The PDK used here is ASAP7 with modified .lib files: the timing, capacitance and power values were changed, while the .lef, .gds and wire RC files are unchanged. All results below are for the modified .lib, and differ from what the original PDK gives.

## config.mk

```make
export PLATFORM = asap7
export DESIGN_NAME = irq_pending_latch
export DESIGN_NICKNAME = d
export VERILOG_FILES = /design/src/rtl/irq_pending_latch_pkg.sv /design/src/rtl/priority_encoder8to3.sv /design/src/rtl/irq_pending_latch.sv
export SDC_FILE = /design/constraint.sdc
export NUM_CORES = 1
export LEC_CHECK = 0
export BC_NLDM_LIB_FILES = /design/modified/asap7sc7p5t_AO_RVT_FF_nldm_211120.lib /design/modified/asap7sc7p5t_INVBUF_RVT_FF_nldm_220122.lib /design/modified/asap7sc7p5t_OA_RVT_FF_nldm_211120.lib /design/modified/asap7sc7p5t_SIMPLE_RVT_FF_nldm_211120.lib /design/modified/asap7sc7p5t_SEQ_RVT_FF_nldm_220123.lib
export BUFFER_PORTS_ARGS = -buffer_cell BUFx3_ASAP7_75t_R
export CAP_MARGIN = 20
export CORE_UTILIZATION = 59
export CORNER = BC
export CTS_CLUSTER_SIZE = 30
export DETAILED_ROUTE_END_ITERATION = 10
export HOLD_SLACK_MARGIN = 15.0
export PLACE_DENSITY = 0.85
export SETUP_SLACK_MARGIN = 2.0
export SLEW_MARGIN = 5
export SYNTH_ARGS = -nofsm -noshare
export SYNTH_HDL_FRONTEND = slang
export SYNTH_SLANG_ARGS = --single-unit
```

## constraint.sdc

```tcl
# times in ps, capacitances in fF
create_clock -name clk -period 220 [get_ports clk]
set_input_delay 22 -clock clk [delete_from_list [all_inputs] [get_ports clk]]
set_output_delay 22 -clock clk [all_outputs]
set_load 10 [all_outputs]
```

## src/rtl/irq_pending_latch_pkg.sv

```systemverilog
// irq_pkg: shared widths and FSM state type for the interrupt pending latch
package irq_pkg;
  localparam int N_LINES = 8;
  localparam int CODE_W  = 3;
  typedef enum logic {IDLE, PRESENT} state_t;
endpackage

```

## src/rtl/priority_encoder8to3.sv

```systemverilog
// priority_encoder8to3: combinational 8-to-3 encoder, highest set bit wins
// y: request vector, a: index of highest set bit (0 when none), valid: any bit set
module priority_encoder8to3
  import irq_pkg::*;
(
  input  logic [N_LINES-1:0] y,
  output logic [CODE_W-1:0]  a,
  output logic               valid
);
  always_comb begin
    a = '0;
    for (int i = 0; i < N_LINES; i++) if (y[i]) a = CODE_W'(i);
  end
  assign valid = |y;
endmodule

```

## src/rtl/irq_pending_latch.sv

```systemverilog
// irq_pending_latch: synchronise requests, latch rising edges as pending, present highest-priority unmasked line with valid/ack
// clk/rst_n: clock and async active-low reset
// req: request lines (bit 7 highest), mask: 1 = selectable, ack: consumer accepts code
// clr_ovr: clears overrun, pend: pending vector, code/code_valid: presented index, overrun: sticky repeat-edge flags
module irq_pending_latch
  import irq_pkg::*;
#(
  parameter int SYNC_STAGES = 2
) (
  input  logic               clk,
  input  logic               rst_n,
  input  logic [N_LINES-1:0] req,
  input  logic [N_LINES-1:0] mask,
  input  logic               ack,
  input  logic               clr_ovr,
  output logic [N_LINES-1:0] pend,
  output logic [CODE_W-1:0]  code,
  output logic               code_valid,
  output logic [N_LINES-1:0] overrun
);
  logic [N_LINES-1:0] w_req_s;
  logic [N_LINES-1:0] r_req_q;
  logic [SYNC_STAGES:0] r_arm;
  logic               w_armed;
  logic [N_LINES-1:0] w_rise;
  logic [N_LINES-1:0] w_clr;
  logic [N_LINES-1:0] w_ovr_set;
  logic [CODE_W-1:0]  w_a;
  logic               w_valid;
  state_t             r_state;

  if (SYNC_STAGES == 0) begin : g_nosync
    assign w_req_s = req;
  end else begin : g_sync
    for (genvar s = 0; s < SYNC_STAGES; s++) begin : g_st
      logic [N_LINES-1:0] w_d;
      logic [N_LINES-1:0] r_q;
      if (s == 0) begin : g_first
        assign w_d = req;
      end else begin : g_next
        assign w_d = g_st[s-1].r_q;
      end
      always_ff @(posedge clk or negedge rst_n)
        if (!rst_n) r_q <= '0;
        else        r_q <= w_d;
    end
    assign w_req_s = g_st[SYNC_STAGES-1].r_q;
  end

  // Edges are suppressed until the synchroniser and req_q hold only post-reset samples,
  // so lines held high through reset never look like fresh rising edges.
  assign w_armed   = r_arm[SYNC_STAGES];
  assign w_rise    = w_req_s & ~r_req_q & {N_LINES{w_armed}};
  assign w_clr     = (code_valid & ack) ? (N_LINES'(1) << code) : '0;
  assign w_ovr_set = w_rise & pend & ~w_clr;

  always_ff @(posedge clk or negedge rst_n)
    if (!rst_n) begin
      r_req_q <= '0;
      r_arm   <= '0;
      pend    <= '0;
      overrun <= '0;
    end else begin
      r_req_q <= w_req_s;
      r_arm   <= (r_arm << 1) | (SYNC_STAGES+1)'(1);
      pend    <= (pend & ~w_clr) | w_rise;
      overrun <= (overrun & ~{N_LINES{clr_ovr}}) | w_ovr_set;
    end

  priority_encoder8to3 u_enc (
    .y     (pend & mask),
    .a     (w_a),
    .valid (w_valid)
  );

  always_ff @(posedge clk or negedge rst_n)
    if (!rst_n) begin
      r_state    <= IDLE;
      code       <= '0;
      code_valid <= 1'b0;
    end else if (r_state == IDLE) begin
      if (w_valid) begin
        code       <= w_a;
        code_valid <= 1'b1;
        r_state    <= PRESENT;
      end
    end else if (ack) begin
      code_valid <= 1'b0;
      r_state    <= IDLE;
    end
endmodule

```

## asap7_excerpts/config.mk

```make
# Some lines of asap7/config.mk
# A value set with ?= is a default, which the design's own settings replace.
export DONT_USE_CELLS          = *x1p*_ASAP7* *xp*_ASAP7*
export DONT_USE_CELLS          += SDF* ICG*
export PLACE_DENSITY ?= 0.60
export MIN_ROUTING_LAYER       ?= M2
export MIN_CLK_ROUTING_LAYER   ?= M4
export MAX_ROUTING_LAYER       ?= M7
```

## asap7_excerpts/tech.lef

```lef
# Some lines of asap7/lef/asap7_tech_1x_201209.lef
LAYER M1
  TYPE ROUTING ;
  DIRECTION VERTICAL ;
  PITCH 0.036 ;
  WIDTH 0.018 ;
END M1
LAYER M2
  TYPE ROUTING ;
  DIRECTION HORIZONTAL ;
  WIDTH 0.018 ;
  PITCH 0.045 0.036 ;
END M2
LAYER M3
  TYPE ROUTING ;
  DIRECTION VERTICAL ;
  PITCH 0.036 ;
  WIDTH 0.018 ;
END M3
LAYER M4
  TYPE ROUTING ;
  DIRECTION HORIZONTAL ;
  PITCH 0.048 ;
  WIDTH 0.024 ;
END M4
LAYER M5
  TYPE ROUTING ;
  DIRECTION VERTICAL ;
  PITCH 0.048 ;
  WIDTH 0.024 ;
END M5
LAYER M6
  TYPE ROUTING ;
  DIRECTION HORIZONTAL ;
  PITCH 0.064 ;
  WIDTH 0.032 ;
END M6
LAYER M7
  TYPE ROUTING ;
  DIRECTION VERTICAL ;
  PITCH 0.064 ;
  WIDTH 0.032 ;
  TYPE ROUTING ;
  DIRECTION VERTICAL ;
END M7
# Some lines of asap7/lef/asap7sc7p5t_28_R_1x_220121a.lef
SITE asap7sc7p5t
  CLASS CORE ;
  SIZE 0.054 BY 0.270 ;
END asap7sc7p5t
```

## asap7_excerpts/setRC.tcl

```tcl
# Some lines of asap7/setRC.tcl
# Resistance in kohm and capacitance in fF, per um of wire. Final timing uses extracted values instead.
set_layer_rc -layer M2 -resistance 4.62311E-02 -capacitance 1.84542E-01
set_layer_rc -layer M3 -resistance 3.63251E-02 -capacitance 1.53955E-01
set_layer_rc -layer M4 -resistance 2.03083E-02 -capacitance 1.89434E-01
set_layer_rc -layer M5 -resistance 1.93005E-02 -capacitance 1.71593E-01
set_layer_rc -layer M6 -resistance 1.18619E-02 -capacitance 1.76146E-01
set_layer_rc -layer M7 -resistance 1.25311E-02 -capacitance 1.47030E-01
set_wire_rc -signal -resistance 3.23151E-02 -capacitance 1.73323E-01
set_wire_rc -clock -resistance 5.13971E-02 -capacitance 1.44549E-01
```

## asap7_excerpts/modified/cells.lib

```liberty
/* modified .lib: these are not the original PDK's values */
/* An excerpt, not the whole library; the values are the modified ones that the flow read. It holds,
   for a selection of cell families, the type with the most total area after synthesis of run 1. It
   also covers part of the worst setup path after layout of run 1. Delay tables are given for some
   arcs of that path, cut to the rows and columns near its slews and loads. The other tables are
   samples, cut to their first index points. Units and nominal conditions, the same in each file,
   are given once. Everything else is left out. */
/* /design/modified/asap7sc7p5t_AO_RVT_FF_nldm_211120.lib (modified) */
library (asap7sc7p5t_AO_RVT_FF_nldm_211120) {
  delay_model : table_lookup;
  capacitive_load_unit (1,ff);
  leakage_power_unit : "1pW";
  time_unit : "1ps";
  voltage_unit : "1V";
  nom_voltage : 0.77;
  lu_table_template (delay_template_7x7_x1) {
    variable_1 : input_net_transition;
    variable_2 : total_output_net_capacitance;
  }
  cell (AO21x1_ASAP7_75t_R) {
    area : 0.08748;
    leakage_power () {
      value : 200.117;
    }
    pin (Y) {
      direction : output;
      function : "(A1 * A2) + (B)";
      timing () {
        related_pin : "A1";
        timing_sense : positive_unate;
        timing_type : combinational;
        cell_rise (delay_template_7x7_x1) {
          index_1 ("5, 10, 20");
          index_2 ("0.72, 1.44");
          values ( \
            "14.5205, 17.1992", \
            "15.5544, 18.2375", \
            "17.2662, 19.9984" \
          );
        }
      }
    }
    pin (A1) {
      direction : input;
      capacitance : 0.483606;
      rise_capacitance : 0.483606;
      fall_capacitance : 0.477046;
    }
    pin (A2) {
      direction : input;
      capacitance : 0.494655;
      rise_capacitance : 0.494655;
      fall_capacitance : 0.494521;
    }
    pin (B) {
      direction : input;
      capacitance : 0.494881;
      rise_capacitance : 0.488918;
      fall_capacitance : 0.494881;
    }
  }
}
/* /design/modified/asap7sc7p5t_INVBUF_RVT_FF_nldm_220122.lib (modified) */
library (asap7sc7p5t_INVBUF_RVT_FF_nldm_211120) {
  lu_table_template (delay_template_7x7_x1) {
    variable_1 : input_net_transition;
    variable_2 : total_output_net_capacitance;
  }
  power_lut_template (power_template_7x7_x1) {
    variable_1 : input_transition_time;
    variable_2 : total_output_net_capacitance;
  }
  cell (BUFx2_ASAP7_75t_R) {
    area : 0.0729;
    leakage_power () {
      value : 220.056;
    }
    pin (Y) {
      direction : output;
      function : "A";
    }
    pin (A) {
      direction : input;
      capacitance : 0.502027;
      rise_capacitance : 0.502027;
      fall_capacitance : 0.501734;
    }
  }
  cell (BUFx3_ASAP7_75t_R) {
    area : 0.08748;
    pin (Y) {
      direction : output;
      function : "A";
      timing () {
        related_pin : "A";
        timing_sense : positive_unate;
        timing_type : combinational;
        cell_rise (delay_template_7x7_x1) {
          index_1 ("10, 20");
          index_2 ("5.76, 11.52");
          values ( \
            "16.2512, 21.1338", \
            "18.7628, 23.6058" \
          );
        }
      }
    }
    pin (A) {
      direction : input;
      capacitance : 0.603356;
      rise_capacitance : 0.603228;
      fall_capacitance : 0.603356;
    }
  }
  cell (INVx1_ASAP7_75t_R) {
    area : 0.04374;
    leakage_power () {
      value : 43.7057;
    }
    pin (Y) {
      direction : output;
      function : "!A";
      timing () {
        related_pin : "A";
        timing_sense : negative_unate;
        timing_type : combinational;
        cell_rise (delay_template_7x7_x1) {
          index_1 ("20, 40, 80");
          index_2 ("0.72, 1.44, 2.88");
          values ( \
            "6.08044, 8.08822, 11.252", \
            "8.10782, 10.7703, 15.0085", \
            "10.8975, 14.5531, 20.2027" \
          );
        }
      }
      internal_power () {
        related_pin : "A";
        rise_power (power_template_7x7_x1) {
          index_1 ("5, 10");
          index_2 ("0.72, 1.44");
          values ( \
            "0.187337, 0.19294", \
            "0.180373, 0.183745" \
          );
        }
      }
    }
    pin (A) {
      direction : input;
      capacitance : 0.724739;
      rise_capacitance : 0.724699;
      fall_capacitance : 0.724739;
    }
  }
}
/* /design/modified/asap7sc7p5t_OA_RVT_FF_nldm_211120.lib (modified) */
library (asap7sc7p5t_OA_RVT_FF_nldm_211120) {
  lu_table_template (delay_template_7x7_x1) {
    variable_1 : input_net_transition;
    variable_2 : total_output_net_capacitance;
  }
  power_lut_template (power_template_7x7_x1) {
    variable_1 : input_transition_time;
    variable_2 : total_output_net_capacitance;
  }
  cell (OAI22x1_ASAP7_75t_R) {
    area : 0.1458;
    leakage_power () {
      value : 238.955;
    }
    pin (Y) {
      direction : output;
      function : "(!A1 * !A2) + (!B1 * !B2)";
      timing () {
        related_pin : "A1";
        timing_sense : negative_unate;
        timing_type : combinational;
        cell_rise (delay_template_7x7_x1) {
          index_1 ("5, 10, 20");
          index_2 ("0.72, 1.44");
          values ( \
            "6.22834, 7.89258", \
            "7.14812, 8.80748", \
            "8.49442, 10.4559" \
          );
        }
      }
      internal_power () {
        related_pin : "B2";
        when : "(!A1 * A2 * !B1)";
        rise_power (power_template_7x7_x1) {
          index_1 ("5, 10");
          index_2 ("0.72, 1.44");
          values ( \
            "0.574665, 0.57619", \
            "0.564818, 0.565288" \
          );
        }
      }
    }
    pin (A1) {
      direction : input;
      capacitance : 1.3174;
      rise_capacitance : 1.29942;
      fall_capacitance : 1.3174;
    }
    pin (A2) {
      direction : input;
      capacitance : 1.46871;
      rise_capacitance : 1.46871;
      fall_capacitance : 1.46765;
    }
    pin (B1) {
      direction : input;
      capacitance : 1.21483;
      rise_capacitance : 1.21331;
      fall_capacitance : 1.21483;
    }
    pin (B2) {
      direction : input;
      capacitance : 1.37419;
      rise_capacitance : 1.37419;
      fall_capacitance : 1.35609;
    }
  }
}
/* /design/modified/asap7sc7p5t_SIMPLE_RVT_FF_nldm_211120.lib (modified) */
library (asap7sc7p5t_SIMPLE_RVT_FF_nldm_250407) {
  lu_table_template (delay_template_7x7) {
    variable_1 : input_net_transition;
    variable_2 : total_output_net_capacitance;
  }
  cell (AND2x2_ASAP7_75t_R) {
    area : 0.08748;
    cell_leakage_power : 203.799;
    leakage_power () {
      value : 203.799;
    }
    pin (Y) {
      direction : output;
      function : "(A * B)";
      timing () {
        related_pin : "A";
        timing_sense : positive_unate;
        timing_type : combinational;
        cell_rise (delay_template_7x7) {
          index_1 ("5, 10");
          index_2 ("1.44, 2.88");
          values ( \
            "12.4608, 14.5945", \
            "13.2926, 15.4242" \
          );
        }
      }
    }
    pin (A) {
      direction : input;
      capacitance : 0.644701;
      rise_capacitance : 0.644701;
      fall_capacitance : 0.631829;
    }
    pin (B) {
      direction : input;
      capacitance : 0.657793;
      rise_capacitance : 0.656798;
      fall_capacitance : 0.657793;
    }
  }
  cell (NAND2x1_ASAP7_75t_R) {
    area : 0.08748;
    cell_leakage_power : 209.575;
    leakage_power () {
      value : 209.575;
    }
    pin (Y) {
      direction : output;
      function : "(!A) + (!B)";
      timing () {
        related_pin : "A";
        timing_sense : negative_unate;
        timing_type : combinational;
        cell_rise (delay_template_7x7) {
          index_1 ("5, 10");
          index_2 ("0.72, 1.44, 2.88");
          values ( \
            "5.50601, 6.92761, 9.691", \
            "6.66973, 8.09982, 10.882" \
          );
        }
      }
    }
    pin (A) {
      direction : input;
      capacitance : 0.830815;
      rise_capacitance : 0.830815;
      fall_capacitance : 0.804889;
    }
    pin (B) {
      direction : input;
      capacitance : 0.832023;
      rise_capacitance : 0.830784;
      fall_capacitance : 0.832023;
    }
  }
  cell (NOR2x1_ASAP7_75t_R) {
    area : 0.08748;
    cell_leakage_power : 88.9934;
    leakage_power () {
      value : 88.9934;
    }
    pin (Y) {
      direction : output;
      function : "(!A * !B)";
      timing () {
        related_pin : "A";
        timing_sense : negative_unate;
        timing_type : combinational;
        cell_rise (delay_template_7x7) {
          index_1 ("5, 10");
          index_2 ("0.72, 1.44");
          values ( \
            "6.93307, 8.86336", \
            "8.1784, 10.1703" \
          );
        }
      }
    }
    pin (A) {
      direction : input;
      capacitance : 0.969602;
      rise_capacitance : 0.936948;
      fall_capacitance : 0.969602;
    }
    pin (B) {
      direction : input;
      capacitance : 0.982729;
      rise_capacitance : 0.982729;
      fall_capacitance : 0.980985;
    }
  }
  cell (OR3x1_ASAP7_75t_R) {
    area : 0.08748;
    cell_leakage_power : 199.49;
    leakage_power () {
      value : 199.49;
    }
    pin (Y) {
      direction : output;
      function : "(A) + (B) + (C)";
      timing () {
        related_pin : "A";
        timing_sense : positive_unate;
        timing_type : combinational;
        cell_rise (delay_template_7x7) {
          index_1 ("5, 10");
          index_2 ("0.72, 1.44, 2.88");
          values ( \
            "6.49059, 7.84297, 10.3778", \
            "7.40493, 8.75901, 11.2987" \
          );
        }
      }
    }
    pin (A) {
      direction : input;
      capacitance : 0.653695;
      rise_capacitance : 0.653695;
      fall_capacitance : 0.652467;
    }
    pin (B) {
      direction : input;
      capacitance : 0.613187;
      rise_capacitance : 0.60146;
      fall_capacitance : 0.613187;
    }
    pin (C) {
      direction : input;
      capacitance : 0.646268;
      rise_capacitance : 0.633163;
      fall_capacitance : 0.646268;
    }
  }
  cell (TIEHIx1_ASAP7_75t_R) {
    area : 0.04374;
    cell_leakage_power : 1.63456;
    leakage_power () {
      value : 1.63456;
    }
    pin (H) {
      direction : output;
      function : "1";
    }
  }
}
/* /design/modified/asap7sc7p5t_SEQ_RVT_FF_nldm_220123.lib (modified) */
library (asap7sc7p5t_SEQ_RVT_FF_nldm_220123) {
  lu_table_template (delay_template_7x7) {
    variable_1 : input_net_transition;
    variable_2 : total_output_net_capacitance;
  }
  power_lut_template (passive_power_template_7x1) {
    variable_1 : input_transition_time;
  }
  cell (DFFASRHQNx1_ASAP7_75t_R) {
    area : 0.37908;
    leakage_power () {
      value : 331.768;
    }
    pin (QN) {
      direction : output;
      function : "IQN";
      timing () {
        related_pin : "CLK";
        timing_sense : non_unate;
        timing_type : rising_edge;
        cell_fall (delay_template_7x7) {
          index_1 ("10, 20, 40");
          index_2 ("2.88, 5.76");
          values ( \
            "49.7433, 59.6626", \
            "52.6321, 62.5519", \
            "56.8938, 66.8217" \
          );
        }
      }
    }
    pin (CLK) {
      direction : input;
      capacitance : 0.543404;
      rise_capacitance : 0.543404;
      fall_capacitance : 0.543195;
      internal_power () {
        when : "(!D * !RESETN * !SETN * !QN)";
        rise_power (passive_power_template_7x1) {
          index_1 ("5, 10");
          values ( \
            "0.652275, 0.642837" \
          );
        }
      }
    }
    pin (D) {
      direction : input;
      capacitance : 0.673303;
      rise_capacitance : 0.673303;
      fall_capacitance : 0.670152;
    }
    pin (RESETN) {
      direction : input;
      capacitance : 0.867142;
      rise_capacitance : 0.867142;
      fall_capacitance : 0.864327;
    }
    pin (SETN) {
      direction : input;
      capacitance : 1.25762;
      rise_capacitance : 1.25508;
      fall_capacitance : 1.25762;
    }
    ff (IQN,IQNN) {
      clear : "!SETN";
      clocked_on : "CLK";
      next_state : "!D";
      preset : "!RESETN";
    }
  }
}
```

The following results are with the modified .lib, not the original.
### Use of the excerpt's cells after synthesis of run 1

Cells by type:

| cell | count | total area (µm²) |
|---|---|---|
| DFFASRHQNx1 | 48 | 18.196 |
| INVx1 | 41 | 1.793 |
| OAI22x1 | 8 | 1.166 |
| AO21x1 | 12 | 1.050 |
| NAND2x1 | 11 | 0.962 |
| OR3x1 | 8 | 0.700 |
| AND2x2 | 3 | 0.262 |
| BUFx2 | 2 | 0.146 |
| BUFx3 | 1 | 0.087 |
| NOR2x1 | 1 | 0.087 |
| TIEHIx1 | 1 | 0.044 |
| other types (9) | 25 | 2.435 |
| total | 161 | 26.929 |

### Worst setup path after layout of run 1, arc by arc

Loads are pin plus wire capacitance. Wire resistance can move a delay away from a plain table lookup.

| launch | value |
|---|---|
| kind | register to output |
| launch clock arrival | 37.8 ps |

Arcs:

| cell | pins | edges | wire delay to the input (ps) | input transition (ps) | load (fF) | cell delay (ps) |
|---|---|---|---|---|---|---|
| DFFASRHQNx1 | CLK->QN | rise->fall | 0.0 | 29.6 | 3.18 | 55.6 |
| INVx1 | A->Y | fall->rise | 0.1 | 29.6 | 2.37 | 11.6 |
| BUFx3 | A->Y | rise->rise | 0.3 | 15.2 | 10.12 | 20.8 |

| at the end point | value |
|---|---|
| arrival | 127.0 ps |
| data required time | 198.0 ps |
| setup slack | 71.0 ps |

The following results are with the modified .lib, not the original.
==> results of run 1 <==
## tightest hold or removal path, cell delays in order
cell,delay (ps)
BUFx3,9
AO22x1,20
OA21x2,14
OAI21x1,6
## kinds of logic (layout without fill, tap and decap cells)
kind of cell | count (synthesis) | count (layout) | synth area share [%]
simple gates | 26 | 26 | 8.50
buf+inv | 52 | 140 | 9.26
other cells | 1 | 49 | 0.162
compound gates | 34 | 34 | 14.5
flops | 48 | 48 | 67.6
## worst max path at each step
stage | slack (ps) | from | cells after the start | to
final | 71 | code[1]$_DFFE_PN0P_ | 2 | code[1]
after CTS | 72 | code[1]$_DFFE_PN0P_ | 2 | code[1]
after global placement | 81 | pend[4]$_DFF_PN0_ | 5 | code[1]$_DFFE_PN0P_
after detailed placement | 78 | pend[4]$_DFF_PN0_ | 5 | code[0]$_DFFE_PN0P_
after global routing | 65 | code[0]$_DFFE_PN0P_ | 2 | code[0]
after floorplan | 68 | pend[4]$_DFF_PN0_ | 5 | code[0]$_DFFE_PN0P_
## Yosys cell counts
cell type | n | area share (%)
DFFASRHQNx1 | 48 | 68
INVx1 | 41 | 6.7
AO21x1 | 12 | 3.9
NAND2x1 | 11 | 3.6
INVx2 | 8 | 1.7
OAI22x1 | 8 | 4.3
OR3x1 | 8 | 2.6
OA21x2 | 4 | 1.5
AND2x2 | 3 | 0.97
OAI21x1 | 3 | 1.3
AND3x1 | 2 | 0.65
AO22x1 | 2 | 0.97
AO22x2 | 2 | 1.1
AO32x1 | 2 | 0.87
BUFx2 | 2 | 0.54
AOI22x1 | 1 | 0.54
BUFx3 | 1 | 0.32
NOR2x1 | 1 | 0.32
OR4x1 | 1 | 0.38
TIEHIx1 | 1 | 0.16
## per-stage QoR
step | instance area [sq um] | total power, W | utilization (%)
after floorplan | 29.0 | 0.00114 | -
after global placement | 33.6 | 0.00126 | 77.5
after detailed placement | 33.6 | 0.00126 | 77.5
after CTS | 37.6 | 0.00149 | 86.6
after global routing | 37.7 | 0.00152 | 86.8
final | 37.7 | 0.00149 | 86.8
## what timing repair did
action	in CTS	in global routing
setup buffers	0	0
endpoints found under the hold margin	67	1
gates resized for setup	0	0
hold buffers	43	1
## cells in the final DEF, fill, tap and decap left out, types with 8 or more instances in the layout
master       netlist  routed
TIEHIx1            1      49
OR3x1              8       8
DFFASRHQNx1       48      48
BUFx3              1      39
OAI22x1            8       8
AO21x1            12      12
NAND2x1           11      11
BUFx2              2      49
INVx2              8       9
INVx1             41      41
## final cells by class
cell class	instances	area (sq um)	share of cell area, %
Sequential cell	48	18.2	48.3
Timing Repair Buffer	83	6.62	17.6
Multi-Input combinational cell	60	6.20	16.5
Inverter	49	2.26	6.00
Tie cell	49	2.14	5.69
Tap cell	48	1.40	3.72
Clock buffer	7	0.787	2.09
Clock inverter	1	0.0583	0.155
## flip-flops by register name, indices dropped and copies added, names as in the netlist
register	cells
code	3
code_valid	1
g_sync.g_st.r_q	16
overrun	8
pend	8
r_arm	3
r_req_q	8
r_state	1
## where the power goes
group / leakage, nW / total [W] / internal, W / switching, W
combinational: 23.7 / 0.000529 / 0.000224 / 0.000305
clock: 1.61 / 0.000212 / 0.000104 / 0.000108
sequential: 9.94 / 0.000750 / 0.000696 / 0.0000537
total: 35.3 / 0.00149 / 0.00103 / 0.000466
## per-layer routing
layer	track usage [%]	up-vias	share of wire, %
M5	3.70	0	3.5
M7	0	-	0
M1	-	713	-
M6	0	0	0
M2	16.9	990	33
M4	3.49	21	12
M3	17.4	133	51
==> reports/qor.txt, run 1 <==
Slowest cell on crit path - DFFASRHQNx1
I/O pins - 40
Fmax - 6710 MHz
router iterations before antenna repair - 4
routed length on M3 - 250 microns
CP bufs+invs - 2
Die Height - 8.76 microns
WL M4 - 58 microns
NumNets Final - 316
Largest delay share family, worst path - flip-flops
share of layout cells above drive strength 1 - 36.4%
worst-case reg-to-reg path depth - 5
Die Area - 76.7 sq um
crit path cell chain - INVx1 -> BUFx3
critical path class - register to output port
Min-Delay Startpoint - mask[1]
clk slew on worst S/H paths - 30 ps
critical path endpoint category - output port
relative slew slack - 48.3%
CTS Sinks - 48
H-tree lvl count - 2
Setup violations, final - 0
worst path required time - 198 ps
M2 WL - 159 microns
Synth warnings - 1
Max Cap Viol - 0
GRT Total Usage - 8.44%
Iter 0 DRT Violations - 99
Fin Setup TNS - 0 ps
setup ws final - 71.0 ps
Hold Crit Depth - 4
cell chosen for the clock root - BUFx2
P_leak - 35.3 nW
Routed WL per cell - 1.41 microns
number of max-slew violations in the final report - 0
number of global-route vias before repair - 1789
crit path time final - 149 ps
Mapped Area - 26.9 sq um
vias - 1857
clock buffer depth - 2
die width - 8.76 microns
Critical Path Fanout Max - 4
VDD IR max - 8590 uV
effective utilization at floorplan - 62.1%
largest net degree at the start of global routing - 49
flops & latches, synth - 48
total grt overflow - 0
number of fillers in the final layout - 195
Cell Pwr Density - 39600 nW/um^2
measured slew at the worst slew-check pin - 165 ps
Port Buffer Count - 39
RR Startpoint - pend[3]$_DFF_PN0_
final std cells w/o fill - 345
Reg2Reg Setup Slack - 73 ps
diodes inserted - 0
hpwl dp - 337 microns
residual DRC count - 0
CTS buffer count - 5
Antenna Nets Post-Route - 0
CP Data Arrival Time - 127 ps
RSZ-0062 raised after global routing - no
Post-Route WL - 486 microns
first-pass GRT wire length - 799 microns
Crit Reg-Reg Endpoint - code[0]$_DFFE_PN0P_
CTS tree - done
outcome - finished clean
core area - 43.4 sq um
max incr delay on CP - 56 ps
Hold Path Class - input port to register
Syn Inst Count - 161
GP Congestion - 0.578
Layout area overhead - 39.8%
startpoint types - register
syn_area_per_cell - 0.167 sq um
sequential element share of the synthesized area - 67.6%
period utilisation layout - 67.7%
Synth cell types - 20
pre-CTS setup slack - 78.0 ps
vias per inst - 5.38
Worst Skew - 3.66 ps
row count - 24
hold_ws - 17.7 ps
Worst Hold Path EP - code[2]$_DFFE_PN0P_
Hold Violations, Final - 0
# placed instances - 293
worst skew pair latency - 38 ps
Note: power is estimated with default switching activity, not from simulation.
==> run 2: changes to the inputs <==
--- a/config.mk
+++ b/config.mk
@@ -5,15 +5,16 @@
 export SDC_FILE = /design/constraint.sdc
 export NUM_CORES = 1
 export LEC_CHECK = 0
+export ABC_AREA = 1
 export BC_NLDM_LIB_FILES = /design/modified/asap7sc7p5t_AO_RVT_FF_nldm_211120.lib /design/modified/asap7sc7p5t_INVBUF_RVT_FF_nldm_220122.lib /design/modified/asap7sc7p5t_OA_RVT_FF_nldm_211120.lib /design/modified/asap7sc7p5t_SIMPLE_RVT_FF_nldm_211120.lib /design/modified/asap7sc7p5t_SEQ_RVT_FF_nldm_220123.lib
 export BUFFER_PORTS_ARGS = -buffer_cell BUFx3_ASAP7_75t_R
 export CAP_MARGIN = 20
-export CORE_UTILIZATION = 59
+export CORE_UTILIZATION = 50
 export CORNER = BC
 export CTS_CLUSTER_SIZE = 30
 export DETAILED_ROUTE_END_ITERATION = 10
 export HOLD_SLACK_MARGIN = 15.0
-export PLACE_DENSITY = 0.85
+export PLACE_DENSITY = 0.76
 export SETUP_SLACK_MARGIN = 2.0
 export SLEW_MARGIN = 5
 export SYNTH_ARGS = -nofsm -noshare
==> constraint.sdc (replaced) <==
# times in ps, capacitances in fF
create_clock -name clk -period 120 [get_ports clk]
set_input_delay 12 -clock clk [delete_from_list [all_inputs] [get_ports clk]]
set_output_delay 12 -clock clk [all_outputs]
set_load 10 [all_outputs]
The following results are with the modified .lib, not the original.
==> reports/qor.txt, run 2 <==
number of global-route vias before repair - 2178 (was 1789)
sw power - 0.00110 W (was 0.000466 W)
failing checks - negative setup slack
commonest cells after routing, fill and taps aside - BUFx2 (74), TIEHIx1 (49), DFFASRHQNx1 (48) (was BUFx2 (49), TIEHIx1 (49), DFFASRHQNx1 (48))
VDD IR max - 17600 uV (was 8590 uV)
Mapped Area - 29.4 sq um (was 26.9 sq um)
synth cell count leaders - DFFASRHQNx1 (48), INVx1 (46), NAND2x1 (28), OAI21x1 (16), NAND2x2 (12) (was DFFASRHQNx1 (48), INVx1 (41), AO21x1 (12), NAND2x1 (11))
number of fillers in the final layout - 244 (was 195)
Placed Area - 36.7 sq um (was 33.6 sq um)
share of the synthesized area in the top cell type - 62.0% (was 67.6%)
internal power - 0.00245 W (was 0.00103 W)
clock buffer depth - 2 (unchanged)
Syn Inst Count - 187 (was 161)
sw frac - 30.9% (was 31.3%)
Cell Pwr Density - 74600 nW/um^2 (was 39600 nW/um^2)
sequential fraction of design power - 38.2% (was 50.3%)
CTS buffer count - 5 (unchanged)
Synth area leader - DFFASRHQNx1 (unchanged)
die width - 9.66 microns (was 8.76 microns)
largest register by flop count - g_sync.g_st.r_q (unchanged)
Fin Setup TNS - -200 ps (was 0 ps)
M2 WL - 174 microns (was 159 microns)
pre-CTS setup slack - 1.22 ps (was 78.0 ps)
NumNets Final - 397 (was 316)
flops & latches, synth - 48 (unchanged)
number of max-slew violations in the final report - 0 (unchanged)
hpwl dp - 323 microns (was 337 microns)
clk slew on worst S/H paths - 30 ps (about the same)
count leader, synth - DFFASRHQNx1 (unchanged)
# placed instances - 332 (was 293)
CTS tree - done (unchanged)
routed length on M3 - 324 microns (was 250 microns)
row count - 28 (was 24)
I/O pins - 40 (unchanged)
total grt overflow - 0 (unchanged)
Iter 0 DRT Violations - 33 (was 99)
diodes inserted - 0 (unchanged)
hold_ws - 13.9 ps (was 17.7 ps)
Die Area - 93.4 sq um (was 76.7 sq um)
Hold Path Class - input port to asynchronous set/reset pin (was input port to register)
GP Congestion - 0.537 (was 0.578)
syn_area_per_cell - 0.157 sq um (was 0.167 sq um)
Setup violations, final - 33 (was 0)
CTS Sinks - 48 (unchanged)
Reg2Reg Setup Slack - -9 ps (was 73 ps)
sequential element share of the synthesized area - 62.0% (was 67.6%)
startpoint types - register (unchanged)
router iterations before antenna repair - 4 (unchanged)
dominant synthesized flop cell - DFFASRHQNx1 (unchanged)
share of layout cells above drive strength 1 - 49.3% (was 36.4%)
vias - 2152 (was 1857)
outcome - finished with violations (was finished clean)
top cells by area, synth - DFFASRHQNx1 (62%), NAND2x1 (8.3%), INVx1 (6.9%), OAI21x1 (6.4%), NAND2x2 (6.0%) (was DFFASRHQNx1 (68%), INVx1 (6.7%), OAI22x1 (4.3%), AO21x1 (3.9%), NAND2x1 (3.6%))
Hold Violations, Final - 0 (unchanged)
Logic pwr share - 49.0% (was 35.5%)
RSZ-0062 raised after global routing - yes (was no)
Die Height - 9.66 microns (was 8.76 microns)
P_leak - 61.1 nW (was 35.3 nW)
Layout area overhead - 61.9% (was 39.8%)
most common cell after layout, fill and taps aside - BUFx2
CP Data Arrival Time - 119 ps (was 127 ps)
largest net degree at the start of global routing - 49 (unchanged)
GRT Total Usage - 7.81% (was 8.44%)
Critical Path Fanout Max - 2 (was 4)
effective utilization at floorplan - 51.0% (was 62.1%)
Post-Route WL - 566 microns (was 486 microns)
vias per inst - 4.97 (was 5.38)
max FFs per register - 16 (unchanged)
setup ws final - -11.1 ps (was 71.0 ps)
critical path class - register to output port (unchanged)
core area - 57.6 sq um (was 43.4 sq um)
cell chosen for the clock root - BUFx2 (unchanged)
Worst Skew - 3.17 ps (was 3.66 ps)
Synth warnings - 1 (unchanged)
Routed WL per cell - 1.31 microns (was 1.41 microns)
Fmax - 7630 MHz
measured slew at the worst slew-check pin - 160 ps (was 165 ps)
period utilisation layout - 109%
critical path endpoint category - output port (unchanged)
first-pass GRT wire length - 906 microns (was 799 microns)
worst path required time - 108 ps (was 198 ps)
final std cells w/o fill - 433 (was 345)
residual DRC count - 0 (unchanged)
Synth cell types - 16 (was 20)
Antenna Nets Post-Route - 0 (unchanged)
H-tree lvl count - 2 (unchanged)
WL M4 - 47 microns (was 58 microns)
Port Buffer Count - 39 (unchanged)
Clock Power Share - 12.8% (was 14.2%)
worst skew pair latency - 37 ps (was 38 ps)
final cell area excluding filler cells - 47.5 sq um (was 37.7 sq um)
Post-synth ARST share - 100% (unchanged)
relative slew slack - 50.0% (was 48.3%)
Max Cap Viol - 0 (unchanged)
crit path time final - 131 ps
## run 2: area by class of cell
| type | count | area [sq um] | share of cell area [%] |
|---|---|---|---|
| multi-input cells | 76 | 8.19 | 17.2 |
| repair buffers | 138 | 13.4 | 28.2 |
| well taps | 56 | 1.63 | 3.43 |
| clock buffers | 7 | 1.01 | 2.12 |
| inverters | 59 | 2.97 | 6.26 |
| tie cells | 49 | 2.14 | 4.51 |
| flip-flops and latches | 48 | 18.2 | 38.3 |
## run 2: metal layers
| metal | global-route usage [%] | vias up | share of wire [%] |
|---|---|---|---|
| M3 | 18.7 | 94 | 57 |
| M6 | 0 | 0 | 0 |
| M1 | - | 861 | - |
| M5 | 2.46 | 0 | 3.5 |
| M4 | 2.81 | 30 | 8.3 |
| M7 | 0 | - | 0 |
| M2 | 13.7 | 1167 | 31 |
## run 2: power groups by stage
| stage | logic [W] | clock network (W) | registers [W] |
|---|---|---|---|
| floorplan | 0.000876 | 0 | 0.00139 |
| global placement | 0.00114 | 0 | 0.00139 |
| detailed placement | 0.00115 | 0 | 0.00139 |
| CTS | 0.00165 | 0.000457 | 0.00136 |
| global route | 0.00178 | 0.000473 | 0.00136 |
| finish | 0.00174 | 0.000452 | 0.00136 |
## run 2: worst max-delay path, stage by stage, from the launching register on
cell and delay, ps:
DFFASRHQNx1 48, BUFx3 16, INVx2 4, BUFx6f 13
## run 2: kinds of logic after synthesis
kind of cell,Yosys count,synth area share [%]
other,1,0.149
buffers and inverters,62,11.1
DFF,48,62.0
and+or+nand+nor,52,17.9
AOI/OAI and AO/OA,24,8.94
## run 2: path summary, 6_finish.rpt
kind	from	endpoint	cells past startpoint
worst max-delay path	pend[0]$_DFF_PN0_	pend[0]	3
worst min-delay path	rst_n	overrun[7]$_DFF_PN0_	3
worst max register to register	code[0]$_DFFE_PN0P_	overrun[6]$_DFF_PN0_	6
worst min register to register	r_arm[0]$_DFF_PN0_	r_arm[1]$_DFF_PN0_	1
max in group asynchronous	rst_n	r_arm[0]$_DFF_PN0_	3
min in group clk	mask[7]	code[0]$_DFFE_PN0P_	8
## run 2: what timing repair did
action / 4_1_cts / 5_1_grt
setup buffers: 17 / 8
hold buffers: 68 / 1
endpoints found under the setup margin: 30 / 41
pin swaps: 19 / 14
hold endpoints to repair: 69 / 1
gates cloned: 0 / 0
gates resized for setup: 63 / 2
## run 2: per-stage QoR
stage               power (W)  utilization, %
floorplan             0.00226               -
global placement      0.00253            63.8
detailed placement    0.00254            63.8
CTS                   0.00346            81.0
global route          0.00361            82.6
finish                0.00355            82.6
